===== config.mk =====
export PLATFORM = ihp-sg13g2
export DESIGN_NAME = display_bcm_driver
export DESIGN_NICKNAME = d
export VERILOG_FILES = /design/src/rtl/display_pkg.sv /design/src/rtl/display_row_shifter.sv /design/src/rtl/display_bcm_driver.sv
export SDC_FILE = /design/constraint.sdc
export NUM_CORES = 1
export LEC_CHECK = 0
export BUFFER_PORTS_ARGS = -buffer_cell sg13g2_buf_4
export CORE_UTILIZATION = 52
export CTS_CLUSTER_DIAMETER = 60
export CTS_CLUSTER_SIZE = 4
export DETAILED_ROUTE_END_ITERATION = 12
export HOLD_SLACK_MARGIN = 0.06
export PLACE_DENSITY = 0.83
export SYNTH_ARGS = -nofsm -noshare
export SYNTH_HDL_FRONTEND = slang
export SYNTH_SLANG_ARGS = --single-unit

===== constraint.sdc =====
create_clock -name clk -period 1.1 [get_ports clk]
set_input_delay 0.055 -clock clk [delete_from_list [all_inputs] [get_ports clk]]
set_output_delay 0.055 -clock clk [all_outputs]
set_load 0.1 [all_outputs]

===== src/rtl/display_pkg.sv =====
// Shared state encoding, channel indices and counter-width helpers
// for the BCM panel driver and its row shifter.
package display_pkg;

  typedef enum logic [1:0] {
    IDLE    = 2'd0,
    SHIFT   = 2'd1,
    LATCH   = 2'd2,
    DISPLAY = 2'd3
  } state_t;

  localparam int CH_R = 0;
  localparam int CH_G = 1;
  localparam int CH_B = 2;

  // Never return a zero width, so single-entry dimensions still get a bit.
  function automatic int min_width(input int n);
    return (n > 1) ? $clog2(n) : 1;
  endfunction

  function automatic int col_width(input int columns);
    return min_width(columns);
  endfunction

  function automatic int row_width(input int rows);
    return min_width(rows);
  endfunction

  function automatic int plane_width(input int cyclewidth);
    return min_width(cyclewidth);
  endfunction

  function automatic int disp_width(input int base, input int cyclewidth);
    return min_width((base << (cyclewidth - 1)) + 1);
  endfunction

  function automatic int shift_width(input int columns, input int latency);
    return min_width(2 * columns + latency + 1);
  endfunction

endpackage


===== src/rtl/display_row_shifter.sv =====
// Shifts one bit plane of a row into the panel: walks col_addr, picks the
// plane bit out of each cpixel channel after the fetch latency, pulses sclk.
module display_row_shifter
  import display_pkg::*;
#(
  parameter int segments   = 1,
  parameter int bitwidth   = 8,
  parameter int cyclewidth = 8,
  parameter int columns    = 64,
  parameter int latency    = 2
) (
  input  logic                                 clk,
  input  logic                                 rst,
  input  logic                                 start,
  input  logic                                 clear,
  input  logic [plane_width(cyclewidth)-1:0]   plane,
  input  logic [bitwidth*3*segments-1:0]       cpixel,
  output logic [col_width(columns)-1:0]        col_addr,
  output logic [3*segments-1:0]                rgb,
  output logic                                 sclk,
  output logic                                 done
);

  localparam int CAW    = col_width(columns);
  localparam int KW     = shift_width(columns, latency);
  localparam int K_LAST = 2 * columns + latency;

  logic [KW-1:0]         k;
  logic                  busy;
  int                    kk;
  logic                  load_rgb;
  logic                  rise_sclk;
  logic [CAW-1:0]        col_next;
  logic [3*segments-1:0] plane_bits;
  logic                  unused_fields;

  // Field bits above cyclewidth carry no display information.
  assign unused_fields = ^cpixel;

  for (genvar g = 0; g < 3 * segments; g++) begin : g_chan
    logic [cyclewidth-1:0] field;
    assign field         = cpixel[g*bitwidth +: cyclewidth];
    assign plane_bits[g] = field[plane];
  end

  // Even k after the latency carries column data; the following odd k clocks it.
  always_comb begin
    kk        = int'(k);
    load_rgb  = busy && (kk >= latency) && (kk < K_LAST) && (((kk - latency) & 1) == 0);
    rise_sclk = busy && (kk >= latency + 1) && (kk <= K_LAST) &&
                (((kk - latency - 1) & 1) == 0);
    col_next  = (kk + 1 < 2 * columns) ? CAW'((kk + 1) / 2) : CAW'(columns - 1);
  end

  always_ff @(posedge clk) begin
    if (rst || clear) begin
      busy     <= 1'b0;
      k        <= '0;
      col_addr <= '0;
      rgb      <= '0;
      sclk     <= 1'b0;
      done     <= 1'b0;
    end else if (start) begin
      busy     <= 1'b1;
      k        <= '0;
      col_addr <= '0;
      sclk     <= 1'b0;
      done     <= 1'b0;
    end else begin
      sclk <= rise_sclk;
      done <= busy && (kk == K_LAST - 1);
      if (load_rgb) rgb <= plane_bits;
      if (busy) begin
        col_addr <= col_next;
        if (kk == K_LAST) busy <= 1'b0;
        else              k    <= k + KW'(1);
      end
    end
  end

endmodule


===== src/rtl/display_bcm_driver.sv =====
// HUB75 binary-code-modulation driver: per row and bit plane it shifts,
// latches, then enables the panel for base<<plane cycles.
module display_bcm_driver
  import display_pkg::*;
#(
  parameter int segments   = 1,
  parameter int bitwidth   = 8,
  parameter int cyclewidth = 8,
  parameter int columns    = 64,
  parameter int rows       = 16,
  parameter int latency    = 2,
  parameter int base       = 1
) (
  input  logic                           clk,
  input  logic                           rst,
  input  logic                           enable,
  input  logic [bitwidth*3*segments-1:0] cpixel,
  output logic [col_width(columns)-1:0]  col_addr,
  output logic [row_width(rows)-1:0]     row_addr,
  output logic [3*segments-1:0]          rgb,
  output logic                           sclk,
  output logic                           latch,
  output logic                           oe_n,
  output logic                           frame_done
);

  localparam int RW = row_width(rows);
  localparam int PW = plane_width(cyclewidth);
  localparam int DW = disp_width(base, cyclewidth);
  localparam logic [PW-1:0] PLANE_LAST = PW'(cyclewidth - 1);
  localparam logic [RW-1:0] ROW_LAST   = RW'(rows - 1);

  state_t        state;
  logic [RW-1:0] row;
  logic [PW-1:0] plane;
  logic [DW-1:0] disp_cnt;
  logic [DW-1:0] disp_load;
  logic          disp_end;
  logic          frame_end;
  logic          clear;
  logic          start;
  logic          shift_done;

  // The enable decision at a frame boundary is taken in the last DISPLAY cycle.
  always_comb begin
    disp_end  = (state == DISPLAY) && (disp_cnt == '0);
    frame_end = disp_end && (plane == PLANE_LAST) && (row == ROW_LAST);
    clear     = frame_end && !enable;
    start     = ((state == IDLE) && enable) || (disp_end && !clear);
    disp_load = DW'((base << plane) - 1);
  end

  display_row_shifter #(
    .segments   (segments),
    .bitwidth   (bitwidth),
    .cyclewidth (cyclewidth),
    .columns    (columns),
    .latency    (latency)
  ) u_shifter (
    .clk      (clk),
    .rst      (rst),
    .start    (start),
    .clear    (clear),
    .plane    (plane),
    .cpixel   (cpixel),
    .col_addr (col_addr),
    .rgb      (rgb),
    .sclk     (sclk),
    .done     (shift_done)
  );

  always_ff @(posedge clk) begin
    if (rst) begin
      state      <= IDLE;
      row        <= '0;
      plane      <= '0;
      disp_cnt   <= '0;
      row_addr   <= '0;
      latch      <= 1'b0;
      oe_n       <= 1'b1;
      frame_done <= 1'b0;
    end else begin
      latch      <= 1'b0;
      frame_done <= 1'b0;
      case (state)
        IDLE: begin
          if (enable) begin
            state <= SHIFT;
            row   <= '0;
            plane <= '0;
          end
        end
        SHIFT: begin
          if (shift_done) begin
            state    <= LATCH;
            latch    <= 1'b1;
            row_addr <= row;
          end
        end
        LATCH: begin
          state    <= DISPLAY;
          oe_n     <= 1'b0;
          disp_cnt <= disp_load;
        end
        DISPLAY: begin
          if (disp_cnt == '0) begin
            oe_n <= 1'b1;
            if (plane != PLANE_LAST) begin
              plane <= plane + PW'(1);
              state <= SHIFT;
            end else begin
              plane <= '0;
              if (row == ROW_LAST) begin
                row        <= '0;
                frame_done <= 1'b1;
                if (enable) begin
                  state <= SHIFT;
                end else begin
                  state    <= IDLE;
                  row_addr <= '0;
                end
              end else begin
                row   <= row + RW'(1);
                state <= SHIFT;
              end
            end
          end else begin
            disp_cnt <= disp_cnt - DW'(1);
          end
        end
        default: state <= IDLE;
      endcase
    end
  end

endmodule


==> flow_metrics.py <==
metrics = {
    "status": {
        "status": "complete, but fails checks",
        "violations": "setup timing",
    },
    "routing": {
        "first_pass_iters": 4,
        "drc": 0,
        "via_per_inst": 5.76,
        "num_vias": 2636,
        "ant_nets": 0,
        "wl_per_cell_um": 22.5,
        "drt_wl_total_um": 10300,
        "dr.first_iter.drc_count": 200,
    },
    "placement": {
        "place.gp.congestion": 0.560,
        "dp_cells": 422,
        "io_buffers": 43,
        "dp_hpwl_um": 7380,
    },
    "grt": {
        "overflow": 0,
        "grt_pass1_wl_um": 15300,
        "grt_max_degree": 9,
        "antenna_found_initial": 0,
        "first_global_vias": 2526,
        "track_usage_pct": 7.82,
    },
    "timing": {
        "fin_ws_ns": -0.112,
        "report.final.slew_viol_count": 0,
        "fin_crit_sh_pct": 110,
        "slew_headroom_pct": 89.9,
        "tightest_slew_ns": 0.254,
        "drv_fanout": 0,
        "max_freq_ghz": 0.825,
        "setup_viol": 32,
        "rsz0062_at_grt": "yes",
        "skew_ns": 0.00450,
        "finalWorstPathRequiredPeriod_ns": 1.21,
        "whs_ns": 0.0881,
        "fin_tns_setup_ns": -1.47,
        "hold_viol": 0,
    },
    "final_layout": {
        "drive_gt1_share_pct": 29.3,
        "layout.cells.non_filler": 458,
        "diodes": 0,
        "area_delta_synth_final_pct": 40.3,
        "finish.utilization_pct": 76.7,
        "nets": 483,
        "fillers": 349,
    },
    "power_and_ir_drop": {
        "p_per_area_mw_per_mm2": 476,
        "cellLeakagePower_uw": 0.173,
        "power_uw": 3130,
        "vdd_drop_max_v": 0.00663,
    },
    "worst_setup_path": {
        "critical_path_class": "flop to flop",
        "slowest_stage": "nor4_2",
        "worst_setup_path_start_kind": "flop",
        "path_delay_family": "simple AND/OR/NAND/NOR gates",
        "cp.buffers_inverters": 1,
        "critPathMaxFanout": 5,
        "worstPathCellList": "nor4_2, buf_1, and3_2, o21ai_1, o21ai_1, a21oi_1",
        "crit_required_ns": 1.21,
        "cpMostUsedCell": "o21ai_1",
        "max_stage_delay_ns": 0.23,
        "cp.arrival_ns": 1.32,
        "cp-end-kind": "flop",
    },
    "floorplanning": {
        "core-area_mm2": 0.00858,
        "num_rows": 24,
        "die_h_um": 130,
        "design.die.area_mm2": 0.0169,
        "start_util_pct": 54.7,
        "ios": 44,
        "taps": 0,
        "die_w_um": 130,
    },
    "synthesis": {
        "synth-seq-cells": 44,
        "synthesis.area_mm2": 0.00469,
        "synth_comb_area_leader": "simple AND/OR/NAND/NOR gates",
        "yosysTopAreaCellShare_pct": 45.9,
        "ys_types": 34,
        "synth_area_leader_cell": "dfrbpq_1",
        "yosys.area_share.simple_pct": 26.8,
        "ys.flop_type": "dfrbpq_1",
        "syn_inst": 293,
        "avgSynthCellArea_um2": 16.0,
        "synthXorXnorAreaFrac_pct": 2.17,
        "yosysMostFrequentCell": "dfrbpq_1",
        "synthTopCellsByCount": "dfrbpq_1, a21oi_1, nor2_1",
        "synth_compound_area_share_pct": 14.0,
        "ys_top_cells_by_area": "dfrbpq_1, a21oi_1, mux4_1",
        "ys_seq_area_share_pct": 45.9,
        "yosysWarnings": 1,
        "synth.mux.area_fraction_pct": 5.65,
    },
    "clock_network": {
        "cts_tree": "done",
        "h-tree-depth": 3,
        "path_clk_slew_ns": 0.05,
        "clockRootBuffer": "buf_4",
        "cts_made_buffers": 9,
        "cts_buffer_depth": 2,
        "clkLatencyLatePin_ns": 0.23,
        "cts_sinks": 44,
    },
    "min_path": {
        "min_path_type": "primary input to flop",
    },
    "flow_run": {
        "cap_violations": 0,
    },
}
-- cell families after synthesis --
family                    after synthesis
muxes                                   8
DFF                                    44
xor gates and xnor gates                7
other                                   1
AOI/OAI and AO/OA                      68
and+or+nand+nor                       136
buffers and inverters                  29
-- flip-flops by register name, summed over array words and instances, names as in the netlist --
signal and count:
disp_cnt 8, u_shifter.k 8, u_shifter.col_addr 6, row 4
row_addr 4, plane 3, u_shifter.rgb 3, state 2
frame_done 1, latch 1, oe_n 1, u_shifter.busy 1
u_shifter.done 1, u_shifter.sclk 1
-- cell usage in the layout, fill, tap and decap left out, drive strengths merged, types with 6 or more instances in the layout --
master	instances
mux4	6
a21o	6
a22oi	6
xor2	6
nor2	31
nand2	22
nor3	16
nor4	11
o21ai	19
and3	6
dfrbpq	44
tiehi	44
and2	9
nand3	17
buf	134
inv	16
a21oi	36
-- power breakdown --
group	total [µW]	internal, µW	switching, µW
combinational	277	120	157
sequential	2190	2180	11.9
clock	667	312	355
total	3130	2610	524
-- path summary, 6_finish.rpt --
| path | start | to | slack, ns | depth (start not counted) |
|---|---|---|---|---|
| worst max register to register | disp_cnt[7] | row[3] | -0.11 | 6 |
| worst max-delay path | disp_cnt[7] | row[3] | -0.11 | 6 |
| worst min-delay path | enable | state[0] | 0.09 | 3 |
| worst min register to register | u_shifter.rgb[2] | u_shifter.rgb[2] | 0.31 | 2 |
-- worst reg2reg max path: cells and delay by family (launching register included) --
| kind | cells | stage delay [ns] |
|---|---|---|
| DFF | 1 | 0.20 |
| buffers and inverters | 1 | 0.14 |
| AOI/OAI and AO/OA | 3 | 0.35 |
| and+or+nand+nor | 2 | 0.41 |
-- per-stage QoR --
step / cell area [µm²] / setup WS (ns)
2_1_floorplan: 5000 / 0.00193
3_3_place_gp: 5910 / -0.0267
3_5_place_dp: 5910 / -0.0851
4_1_cts: 6230 / -0.0234
5_1_grt: 6580 / -0.173
6_report: 6580 / -0.112
-- per-layer routing --
metal   vias up  routed length, µm  GRT usage [%]
Metal2     1200               5450           19.8
Metal5        -                  0              0
Metal1     1364                  -              -
Metal3       72               4480           12.3
Metal4        0                386         0.0826
-- cell type report --
type	instances	area (µm²)	share of cell area, %
clock buffers	9	131	1.99
inverters	12	65.3	0.993
repair buffers	126	1340	20.4
clock inverters	4	21.8	0.331
flip-flops and latches	44	2170	33.0
tie cells	44	319	4.85
multi-input cells	219	2530	38.4
-- repair_timing --
action                                 4_1_cts  5_1_grt
setup endpoints to repair                   26       39
hold buffers                                 1        0
endpoints found under the hold margin        1        0
setup buffers                                9       17
pin swaps                                   11       26
cloned                                       0        0
resized for setup                           17       52
(Power assumes the default switching activity.)
